**src/rtl/counter8_seq_pkg.sv**
```systemverilog
// rtl/counter8_seq_pkg.sv - shared opcodes, state encoding and default width for counter8_seq
package counter8_seq_pkg;

    localparam int DEFAULT_WIDTH = 8;

    localparam logic [1:0] OP_LOAD  = 2'b00;
    localparam logic [1:0] OP_UP    = 2'b01;
    localparam logic [1:0] OP_DOWN  = 2'b10;
    localparam logic [1:0] OP_CLEAR = 2'b11;

    typedef enum logic [1:0] {
        ST_IDLE = 2'b00,
        ST_LOAD = 2'b01,
        ST_RUN  = 2'b10,
        ST_DONE = 2'b11
    } state_e;

endpackage

```
**src/rtl/counter8_seq_stepctr.sv**
```systemverilog
// rtl/counter8_seq_stepctr.sv - loadable down-counter holding the remaining step count
module counter8_seq_stepctr #(
    parameter int WIDTH = 8
) (
    input  logic             clk,
    input  logic             rst_n,
    input  logic             load_i,
    input  logic [WIDTH-1:0] load_val_i,
    input  logic             dec_i,
    input  logic             clr_i,
    output logic [WIDTH-1:0] count_o,
    output logic             zero_o,
    output logic             one_o
);

    logic [WIDTH-1:0] count_q;
    logic [WIDTH-1:0] count_d;

    // Clear wins over load, load wins over decrement; never decrement below zero.
    always_comb begin
        count_d = count_q;
        if (clr_i) begin
            count_d = '0;
        end else if (load_i) begin
            count_d = load_val_i;
        end else if (dec_i && (count_q != '0)) begin
            count_d = count_q - WIDTH'(1);
        end
    end

    // Step count register.
    always_ff @(posedge clk or negedge rst_n) begin
        if (!rst_n) begin
            count_q <= '0;
        end else begin
            count_q <= count_d;
        end
    end

    assign count_o = count_q;
    assign zero_o  = (count_q == '0);
    assign one_o   = (count_q == WIDTH'(1));

endmodule

```
**src/rtl/counter8_seq.sv**
```systemverilog
// rtl/counter8_seq.sv - command sequencer driving the up/down counter controls
module counter8_seq
    import counter8_seq_pkg::*;
#(
    parameter int               WIDTH  = DEFAULT_WIDTH,
    parameter logic [WIDTH-1:0] MAXVAL = {WIDTH{1'b1}}
) (
    input  logic             clk,
    input  logic             _areset,
    input  logic             cmd_valid,
    output logic             cmd_ready,
    input  logic [1:0]       cmd_op,
    input  logic [WIDTH-1:0] cmd_arg,
    input  logic             cmd_wrap,
    input  logic             abort,
    input  logic [WIDTH-1:0] ctr_dcout,
    output logic             _ctr_load,
    output logic [WIDTH-1:0] ctr_preld,
    output logic             _ctr_updown,
    output logic             _ctr_wrapstop,
    output logic             ctr_en,
    output logic             busy,
    output logic             done,
    output logic             ovf_stop,
    output logic [WIDTH-1:0] steps_left
);

    state_e           state_q;
    state_e           state_d;
    logic [WIDTH-1:0] arg_q;
    logic             ovf_q;
    logic             updown_q;
    logic             wrapstop_q;

    logic             accept;
    logic             is_cnt_op;
    logic             arg_zero;
    logic             in_run;
    logic             at_bound;
    logic             early_exit;
    logic             run_abort;
    logic             step_load;
    logic             step_dec;
    logic             step_clr;
    logic             step_zero;
    logic             step_one;

    assign accept     = cmd_valid && (state_q == ST_IDLE);
    assign is_cnt_op  = (cmd_op == OP_UP) || (cmd_op == OP_DOWN);
    assign arg_zero   = (cmd_arg == '0);
    assign in_run     = (state_q == ST_RUN);

    // The run direction and mode are latched on entry to RUN, so they are
    // valid for the whole run.
    assign at_bound   = updown_q ? (ctr_dcout == MAXVAL) : (ctr_dcout == '0);
    assign early_exit = in_run && !wrapstop_q && at_bound;
    assign run_abort  = in_run && abort;

    assign step_load  = accept && is_cnt_op && !arg_zero;
    assign step_dec   = in_run && !step_zero;
    assign step_clr   = early_exit || run_abort;

    counter8_seq_stepctr #(
        .WIDTH (WIDTH)
    ) u_stepctr (
        .clk        (clk),
        .rst_n      (_areset),
        .load_i     (step_load),
        .load_val_i (cmd_arg),
        .dec_i      (step_dec),
        .clr_i      (step_clr),
        .count_o    (steps_left),
        .zero_o     (step_zero),
        .one_o      (step_one)
    );

    // Next state and the combinational counter controls.
    always_comb begin
        state_d   = state_q;
        cmd_ready = 1'b0;
        busy      = 1'b1;
        done      = 1'b0;
        _ctr_load = 1'b1;
        ctr_preld = '0;
        ctr_en    = 1'b0;
        case (state_q)
            ST_IDLE: begin
                cmd_ready = 1'b1;
                busy      = 1'b0;
                if (accept) begin
                    if (!is_cnt_op) begin
                        state_d = ST_LOAD;
                    end else if (arg_zero) begin
                        state_d = ST_DONE;
                    end else begin
                        state_d = ST_RUN;
                    end
                end
            end
            ST_LOAD: begin
                _ctr_load = 1'b0;
                ctr_preld = arg_q;
                state_d   = ST_DONE;
            end
            ST_RUN: begin
                ctr_en = !early_exit && !run_abort;
                if (early_exit || run_abort || step_one) begin
                    state_d = ST_DONE;
                end
            end
            ST_DONE: begin
                done    = 1'b1;
                state_d = ST_IDLE;
            end
            default: begin
                state_d = ST_IDLE;
            end
        endcase
    end

    // State register.
    always_ff @(posedge clk or negedge _areset) begin
        if (!_areset) begin
            state_q <= ST_IDLE;
        end else begin
            state_q <= state_d;
        end
    end

    // Command capture, sticky boundary flag and held direction/mode.
    always_ff @(posedge clk or negedge _areset) begin
        if (!_areset) begin
            arg_q      <= '0;
            ovf_q      <= 1'b0;
            updown_q   <= 1'b1;
            wrapstop_q <= 1'b1;
        end else if (accept) begin
            arg_q <= (cmd_op == OP_CLEAR) ? '0 : cmd_arg;
            ovf_q <= 1'b0;
            if (step_load) begin
                updown_q   <= (cmd_op == OP_UP);
                wrapstop_q <= cmd_wrap;
            end
        end else if (early_exit) begin
            ovf_q <= 1'b1;
        end
    end

    assign _ctr_updown   = updown_q;
    assign _ctr_wrapstop = wrapstop_q;
    assign ovf_stop      = ovf_q;

endmodule

```
**config.mk**
```make
export PLATFORM = ihp-sg13g2
export DESIGN_NAME = counter8_seq
export DESIGN_NICKNAME = d
export VERILOG_FILES = /design/src/rtl/counter8_seq_pkg.sv /design/src/rtl/counter8_seq_stepctr.sv /design/src/rtl/counter8_seq.sv
export SDC_FILE = /design/constraint.sdc
export NUM_CORES = 1
export LEC_CHECK = 0
export BUFFER_PORTS_ARGS = -buffer_cell sg13g2_buf_2
export CAP_MARGIN = 20
export CORE_AREA = 25 25 91 94
export DETAILED_ROUTE_END_ITERATION = 10
export DIE_AREA = 0 0 116 119
export PLACE_DENSITY = 0.82
export SLEW_MARGIN = 20
export SYNTH_ARGS = -nofsm -noshare
export SYNTH_HDL_FRONTEND = slang
export SYNTH_HIERARCHICAL = 1
export SYNTH_SLANG_ARGS = --single-unit
```
**constraint.sdc**
```tcl
create_clock -name clk -period 4.1 [get_ports clk]
set_input_delay 1.025 -clock clk [delete_from_list [all_inputs] [get_ports clk]]
set_output_delay 1.025 -clock clk [all_outputs]
set_load 0.05 [all_outputs]
```
==> results.json, run 1 <==
{
  "outcome": "complete, no violations",
  "root_buffer": "buf_2",
  "cts_setup_buffers": 0,
  "slew_viol_final": 0,
  "critPathCaptureType": "primary output",
  "p_sw_uw": 382,
  "post_dp_cell_area_um2": 2760,
  "hold_violations": 0,
  "drv_fanout": 0,
  "arrival_ns": 1.86,
  "nets": 240,
  "ios": 47,
  "rr_endpoint": "u_stepctr/count_o[6]",
  "synth.distinct_cells": 29,
  "crit_path_max_fanout": 3,
  "syn_to_final_growth_pct": 21.8,
  "grt_pass1_wl_um": 8320,
  "avgSynthCellArea_um2": 14.7,
  "dieWidth_um": 116,
  "grt_max_degree": 9,
  "nFillCells": 218,
  "numCtsBuffers": 5,
  "grt_use_metal2": 0.151,
  "ys_ff_latch": 21,
  "power.internal_uw": 580,
  "wirelength_um": 5520,
  "taps": 0,
  "first_iter_violations": 116,
  "vias_per_cell": 6.16,
  "hpwl_um": 4660,
  "path_class": "in2out",
  "overflow": 0,
  "instances_no_fill": 218,
  "seq_area_um2": 1030,
  "wire_per_inst_um": 25.3,
  "vdd_drop_max_v": 0.00346,
  "synth_ff_type": "dfrbpq_1",
  "cts_resized": 0,
  "hold_class": "reg2reg",
  "vias": 1343,
  "r2r_slack_ns": 2.63,
  "layout_common_cells": "buf_2, inv_1, dfrbpq_1",
  "fin_total_pwr_uw": 961,
  "start_util": 0.552,
  "max_cap_violations": 0,
  "metal3_usage": 0.0828,
  "final_area_um2": 2820,
  "rows": 17,
  "relSlewSlack": 0.898,
  "power_frac_clock": 0.075,
  "comb_power_share": 0.468,
  "final_common_cell": "buf_2",
  "cp-startpoint": "ctr_dcout[7]",
  "cts_tree": "done",
  "synth_area_leader_cell": "dfrbpq_1",
  "fmax_mhz": 347,
  "hold_path_end": "arg_q[7]",
  "min_path_cells": 2,
  "grt_usage": 0.0561,
  "diodes": 0,
  "gp_congestion": 0.506,
  "ys_warn_count": 4,
  "drive_gt1_frac": 0.261,
  "clockBufferDepth": 2,
  "crit_chain": "buf_2, or4_1, or4_1, a21o_1, and2_1, buf_2",
  "top_usage_layer": "Metal2",
  "worstRegToRegCells": 7,
  "start_kind": "primary input",
  "synth.top_cell.area_share": 0.444,
  "slowest_stage": "or4_1",
  "fin_crit_sh": 0.704,
  "use_metal4": 0,
  "setup_ws_ns": 1.22,
  "power_frac_seq": 0.458,
  "p_leak_nw": 101,
  "post-route-min-period_ns": 2.88,
  "worstPathRequired_ns": 3.07,
  "min_from": "arg_q[7]",
  "holdBufCountCts": 0,
  "grt_pass1_vias": 1255,
  "cpPeakStageDelay_ns": 0.21,
  "synth_area_leaders": "dfrbpq_1, nor2_1, inv_1",
  "antenna_found_initial": 0,
  "drc": 0,
  "cts.sinks": 21,
  "syn_nets": 181,
  "portBuffers": 46,
  "p_sw_frac": 0.397,
  "firstDrtPassIters": 4,
  "dp.cells": 210,
  "synth_cells": 158,
  "r2r-start": "state_q[1]",
  "p_per_area_nw_per_um2": 340,
  "die_h_um": 119,
  "core_um2": 4190,
  "ant_nets": 0,
  "post-place-ws_ns": 1.22,
  "finClkSkew_ns": 0.0107,
  "finalSetupTns_ns": 0,
  "clk_latency_ns": 0.20,
  "syn_area_um2": 2320,
  "setup_viol": 0,
  "htreeDepth": 2,
  "dieArea_um2": 13800,
  "rsz0062_at_grt": "false",
  "multi_input_area_um2": 1130,
  "worst_slew_pin_slew_ns": 0.255,
  "clk_pin_slew_ns": 0.06,
  "synth_seq_area_share": 0.444
}
[per-layer routing]
layer   up-vias  wire length [um]
Metal1      678                 -
Metal3       76              2190
Metal4        0               413
Metal2      589              2910
Metal5        -                 0
[cells by family after synthesis]
| kind of cell | after synthesis | share of synthesized area |
|---|---|---|
| AOI/OAI and AO/OA | 28 | 0.128 |
| muxes | 4 | 0.0313 |
| DFF | 21 | 0.444 |
| and+or+nand+nor | 78 | 0.321 |
| buffers and inverters | 26 | 0.0697 |
| xor gates and xnor gates | 1 | 0.00626 |
[area by class of cell]
class                           instances  share of cell area
Timing Repair Buffer                   54               0.168
Clock buffer                            5              0.0161
Multi-Input combinational cell        111               0.399
Sequential cell                        21               0.364
Inverter                               24              0.0463
Clock inverter                          3             0.00578
[through the flow]
step                      hold slack (ns)  utilization
after CTS                           0.311        0.673
after global placement              0.291        0.658
after floorplan                     0.279            -
after detailed placement            0.295        0.658
final                               0.306        0.673
after global routing                0.330        0.673
[synthesized netlist by cell type (all sizes together) (2+ instances only)]
cell type,count
a21oi,6
dfrbpq,21
or2,7
buf,2
a21o,5
nor2b,5
o21ai,13
a221oi,3
nand3b,2
nor2,20
nand2b,4
nand2,5
nor3,8
nand3,8
or3,3
mux2,4
nor4,10
and2,3
or4,2
inv,24
[flip-flops by register name, indices dropped and copies added (netlist names)]
name / flops
arg_q: 8
u_stepctr/count_o: 8
state_q: 2
_ctr_updown: 1
_ctr_wrapstop: 1
ovf_stop: 1
[how the worst max path moves through the flow]
stage                  end  slack [ns]  depth (start not counted)
floorplan           ctr_en        1.34                          4
global placement    ctr_en        1.24                          6
detailed placement  ctr_en        1.22                          6
CTS                 ctr_en        1.21                          6
global route        ctr_en        1.17                          6
finish              ctr_en        1.22                          6
[critical path, delay by kind of cell]
family / cells / cell delay [ns]
AND/OR/NAND/NOR: 3 / 0.48
buffers and inverters: 2 / 0.19
AO/OA/AOI/OAI: 1 / 0.15
[power by group through the flow]
stage | combinational, mW | clock [mW] | sequential [mW]
floorplan | 0.274 | 0 | 0.493
global placement | 0.438 | 0 | 0.442
detailed placement | 0.449 | 0 | 0.446
CTS | 0.454 | 0.0748 | 0.440
global route | 0.492 | 0.0838 | 0.447
finish | 0.450 | 0.0717 | 0.440
Note: power is estimated with default switching activity, not from simulation.
==> inputs of run 2 (changes only) <==
- CORE_AREA: 25 25 91 94 -> 25 25 94 97
- DIE_AREA: 0 0 116 119 -> 0 0 119 122
- PLACE_DENSITY: 0.82 -> 0.75
- clock period: 4.1 -> 2.8 ns (I/O delays scaled with it)
==> run 2 against run 1 <==
Compared with the run above:
- total power grew 48%
- utilization shrank 6.4 points
- non-clock buffer count is the same
- via count grew 1.1%
- clock skew shrank 0.0017 ns
- hold slack gained 0.0087 ns
- count of clock-buffer cells in the layout is the same
- final area is the same
- largest power group unchanged
- highest routed layer is now Metal5
==> results.json, run 2 (synthesized netlist as in run 1, its figures left out) <==
{
  "cts_resized": 0,
  "relSlewSlack": 0.896,
  "wl_metal4_um": 309,
  "p_leak_nw": 127,
  "nets": 240,
  "crit_path_max_fanout": 3,
  "start_util": 0.500,
  "grt_usage": 0.0562,
  "grt_pass1_wl_um": 8830,
  "cts_tree": "done",
  "vias_per_cell": 6.23,
  "post-route-min-period_ns": 2.24,
  "rsz0062_at_grt": "false",
  "min_path_cells": 2,
  "arrival_ns": 1.54,
  "clockBufferDepth": 2,
  "cp-startpoint": "ctr_dcout[7]",
  "r2r_slack_ns": 1.29,
  "htreeDepth": 2,
  "rr_endpoint": "u_stepctr/count_o[2]",
  "r2r-start": "u_stepctr/count_o[4]",
  "gp_congestion": 0.532,
  "holdBufCountCts": 0,
  "wirelength_um": 5750,
  "clk_pin_slew_ns": 0.07,
  "first_iter_violations": 143,
  "worst_slew_pin_slew_ns": 0.260,
  "final_common_cell": "buf_2",
  "firstDrtPassIters": 4,
  "syn_to_final_growth_pct": 21.8,
  "layout_common_cells": "buf_2, inv_1, dfrbpq_1",
  "setup_viol": 0,
  "cts_setup_buffers": 0,
  "clk_latency_ns": 0.20,
  "nFillCells": 256,
  "fin_crit_sh": 0.800,
  "critPathCaptureType": "primary output",
  "path_class": "in2out",
  "worstPathRequired_ns": 2.10,
  "finClkSkew_ns": 0.00896,
  "fmax_mhz": 446,
  "hold_path_end": "ovf_stop",
  "hold_class": "reg2reg",
  "ios": 47,
  "die_h_um": 122,
  "dieArea_um2": 14500,
  "finalSetupTns_ns": 0,
  "worstRegToRegCells": 8,
  "hold_violations": 0,
  "fin_total_pwr_mw": 1.42,
  "start_kind": "primary input",
  "grt_max_degree": 9,
  "min_from": "ovf_stop",
  "slew_viol_final": 0,
  "outcome": "complete, no violations",
  "slowest_stage": "or4_1",
  "overflow": 0,
  "final_util": 0.609,
  "wl_metal2_um": 3180,
  "diodes": 0,
  "p_per_area_nw_per_um2": 502,
  "hpwl_um": 4790,
  "wire_per_inst_um": 26.4,
  "dieWidth_um": 119,
  "drc": 0,
  "cts.sinks": 21,
  "drive_gt1_frac": 0.261,
  "max_cap_violations": 0,
  "taps": 0,
  "ant_nets": 0,
  "antenna_found_initial": 0,
  "vdd_drop_max_v": 0.00286,
  "wl_metal3_um": 2250,
  "grt_pass1_vias": 1325,
  "core_um2": 4640,
  "vias": 1358,
  "rows": 18,
  "root_buffer": "buf_2",
  "numCtsBuffers": 5,
  "portBuffers": 46,
  "crit_chain": "buf_2, or4_1, or4_1, a21o_1, and2_1, buf_2",
  "drv_fanout": 0,
  "cpPeakStageDelay_ns": 0.21
}
run 2: cell counts in the layout (fill, tap and decap cells not counted):
Identical to the previous run, type by type.
run 2: per-layer routing:
layer | track usage | share of wire
Metal4 | 0 | 0.054
Metal2 | 0.159 | 0.55
Metal3 | 0.0775 | 0.39
Metal5 | 0 | 0.0016
run 2: critical path: cells and delay by family:
kind	cells	cell delay (ns)
AND/OR/NAND/NOR	3	0.48
buffers and inverters	2	0.19
AO/OA/AOI/OAI	1	0.16
run 2: where the power goes:
group / switching, mW / internal (mW) / total (mW)
Combinational: 0.434 / 0.226 / 0.661
Sequential: 0.0649 / 0.583 / 0.648
Clock: 0.0706 / 0.0391 / 0.110
Total: 0.570 / 0.848 / 1.42
run 2: through the flow:
step	hold slack [ns]	cells	cell area, um2	setup WS (ns)
floorplan	0.279	158	2320	0.692
global placement	0.293	210	2760	0.588
detailed placement	0.294	210	2760	0.563
CTS	0.315	218	2820	0.564
global route	0.327	218	2820	0.529
finish	0.315	218	2820	0.560
run 2: worst max path at each step:
stage | endpoint | cells after the start
after global routing | ctr_en | 6
after global placement | ctr_en | 6
after floorplan | ctr_en | 4
after detailed placement | ctr_en | 6
after CTS | ctr_en | 6
final | ctr_en | 6
run 2: area by class of cell:
type                    instances  area, um2  share of cell area
multi-input cells             111       1130               0.399
clock buffers                   5       45.4              0.0161
repair buffers                 54        475               0.168
inverters                      24        131              0.0463
clock inverters                 3       16.3             0.00578
flip-flops and latches         21       1030               0.364
==> inputs of run 3 (changes only) <==
- ABC_AREA: unset -> 1
- CORE_AREA: 25 25 94 97 -> 25 25 98 101
- DIE_AREA: 0 0 119 122 -> 0 0 123 126
- PLACE_DENSITY: 0.75 -> 0.73
- clock period: 2.8 -> 1.9 ns (I/O delays scaled with it)
==> run 3 against run 2 <==
Compared with the run above:
- clock skew fell by 0.00096 ns
- sequential power grew 47%
- combinational power rose by 54%
- non-clock buffer count fell by 1
- final cell count up 13%
- count of clock-buffer cells in the layout unchanged
- area after synthesis up 3.8%
- die area rose by 6.8%
- setup slack got worse by 0.31 ns
==> results.json, run 3 <==
{
  "rows": 19,
  "syn_area_um2": 2400,
  "grt_max_degree": 9,
  "hold_class": "reg2reg",
  "clk_latency_ns": 0.20,
  "first_iter_violations": 84,
  "finalSetupTns_ns": 0,
  "holdBufCountCts": 0,
  "drive_gt1_frac": 0.263,
  "ios": 47,
  "setup_viol": 0,
  "arrival_ns": 1.17,
  "overflow": 0,
  "relSlewSlack": 0.910,
  "cts_setup_buffers": 0,
  "fmax_mhz": 607,
  "fin_crit_sh": 0.867,
  "vias": 1260,
  "dieWidth_um": 123,
  "synth.top_cell.area_share": 0.428,
  "cts_resized": 0,
  "synth_ff_type": "dfrbpq_1",
  "synth_cells": 188,
  "start_kind": "primary input",
  "fin_total_pwr_mw": 2.18,
  "worstRegToRegCells": 11,
  "cp-endpoint": "ctr_en",
  "worst_slew_pin_slew_ns": 0.227,
  "cts.sinks": 21,
  "dieArea_um2": 15500,
  "grt_pass1_wl_um": 8090,
  "slew_viol_final": 0,
  "yosysMostFrequentCell": "nand2_1",
  "top_usage_layer": "Metal2",
  "max_cap_violations": 0,
  "portBuffers": 46,
  "final_common_cell": "buf_2",
  "finClkSkew_ns": 0.00801,
  "avgSynthCellArea_um2": 12.8,
  "start_util": 0.462,
  "hold_violations": 0,
  "worstPathRequired_ns": 1.42,
  "cp-startpoint": "ctr_dcout[7]",
  "r2r-start": "state_q[1]",
  "synth_seq_area_share": 0.428,
  "synth_area_leaders": "dfrbpq_1, nand2_1, nor2_1",
  "metal3_usage": 0.0724,
  "synth_common_cells": "nand2_1, inv_1, nor2_1",
  "use_metal4": 0,
  "p_leak_nw": 152,
  "taps": 0,
  "syn_to_final_growth_pct": 21.6,
  "clk_pin_slew_ns": 0.04,
  "firstDrtPassIters": 4,
  "path_class": "in2out",
  "nets": 269,
  "outcome": "complete, no violations",
  "syn_nets": 211,
  "grt_use_metal2": 0.123,
  "antenna_found_initial": 0,
  "critPathCaptureType": "primary output",
  "hpwl_um": 4420,
  "vias_per_cell": 5.10,
  "die_h_um": 126,
  "r2r_slack_ns": 0.56,
  "rr_endpoint": "u_stepctr/count_o[2]",
  "drc": 0,
  "clockBufferDepth": 2,
  "ys_warn_count": 4,
  "synth_area_leader_cell": "dfrbpq_1",
  "grt_pass1_vias": 1300,
  "ant_nets": 0,
  "cts_tree": "done",
  "crit_path_max_fanout": 3,
  "ys_ff_latch": 21,
  "p_per_area_nw_per_um2": 744,
  "grt_usage": 0.0472,
  "synth.distinct_cells": 22,
  "wire_per_inst_um": 21.1,
  "numCtsBuffers": 5,
  "layout_common_cells": "buf_2, nand2_1, inv_1",
  "drv_fanout": 0,
  "root_buffer": "buf_4",
  "post-route-min-period_ns": 1.65,
  "gp_congestion": 0.525,
  "rsz0062_at_grt": "false",
  "core_um2": 5210,
  "wirelength_um": 5200,
  "min_path_cells": 2,
  "vdd_drop_max_v": 0.00890,
  "htreeDepth": 2,
  "diodes": 0
}
run 3: worst min-delay path by stage:
stage                     to     startpoint  slack, ns
3_3_place_gp        ovf_stop       ovf_stop       0.28
5_1_grt             ovf_stop       ovf_stop       0.32
2_1_floorplan  _ctr_wrapstop  _ctr_wrapstop       0.27
3_5_place_dp        ovf_stop       ovf_stop       0.29
6_report            ovf_stop       ovf_stop       0.30
4_1_cts             ovf_stop       ovf_stop       0.30
run 3: layout make-up:
type | instances | area [um2]
repair buffers | 53 | 468
clock buffers | 5 | 72.6
inverters | 32 | 183
multi-input cells | 133 | 1150
fillers | 327 | 2280
flip-flops and latches | 21 | 1030
clock inverters | 3 | 16.3
run 3: critical path, stage by stage:
cell,delay (ns)
buf_2,0.06
inv_1,0.03
nand2_1,0.05
nor2_1,0.06
nand3_1,0.07
nand2_1,0.05
nand2_2,0.07
o21ai_1,0.09
nor2_1,0.07
buf_2,0.15
run 3: kinds of logic (layout without fill, tap and decap cells):
| kind of cell | Yosys count | in the layout | synth area share |
|---|---|---|---|
| AOI/OAI and AO/OA | 31 | 31 | 0.125 |
| xor gates and xnor gates | 1 | 1 | 0.00604 |
| buffers and inverters | 34 | 93 | 0.0921 |
| DFF | 21 | 21 | 0.428 |
| and+or+nand+nor | 101 | 101 | 0.349 |
run 3: power breakdown:
part / internal (mW) / switching [mW]
Clock: 0.102 / 0.106
Combinational: 0.318 / 0.698
Sequential: 0.872 / 0.0795
Total: 1.29 / 0.883
run 3: metal layers:
layer | part of all wire | wire length (um)
Metal2 | 0.56 | 2890
Metal4 | 0.017 | 89
Metal5 | 0 | 0
Metal3 | 0.43 | 2220
run 3: metrics by stage:
stage | setup slack, ns | hold WS (ns) | instances | area, um2 | util
3_5_place_dp | 0.208 | 0.288 | 239 | 2830 | 0.544
6_report | 0.253 | 0.296 | 247 | 2920 | 0.562
4_1_cts | 0.254 | 0.300 | 247 | 2920 | 0.562
3_3_place_gp | 0.250 | 0.284 | 239 | 2830 | 0.544
2_1_floorplan | 0.331 | 0.268 | 188 | 2400 | -
5_1_grt | 0.185 | 0.320 | 247 | 2920 | 0.562
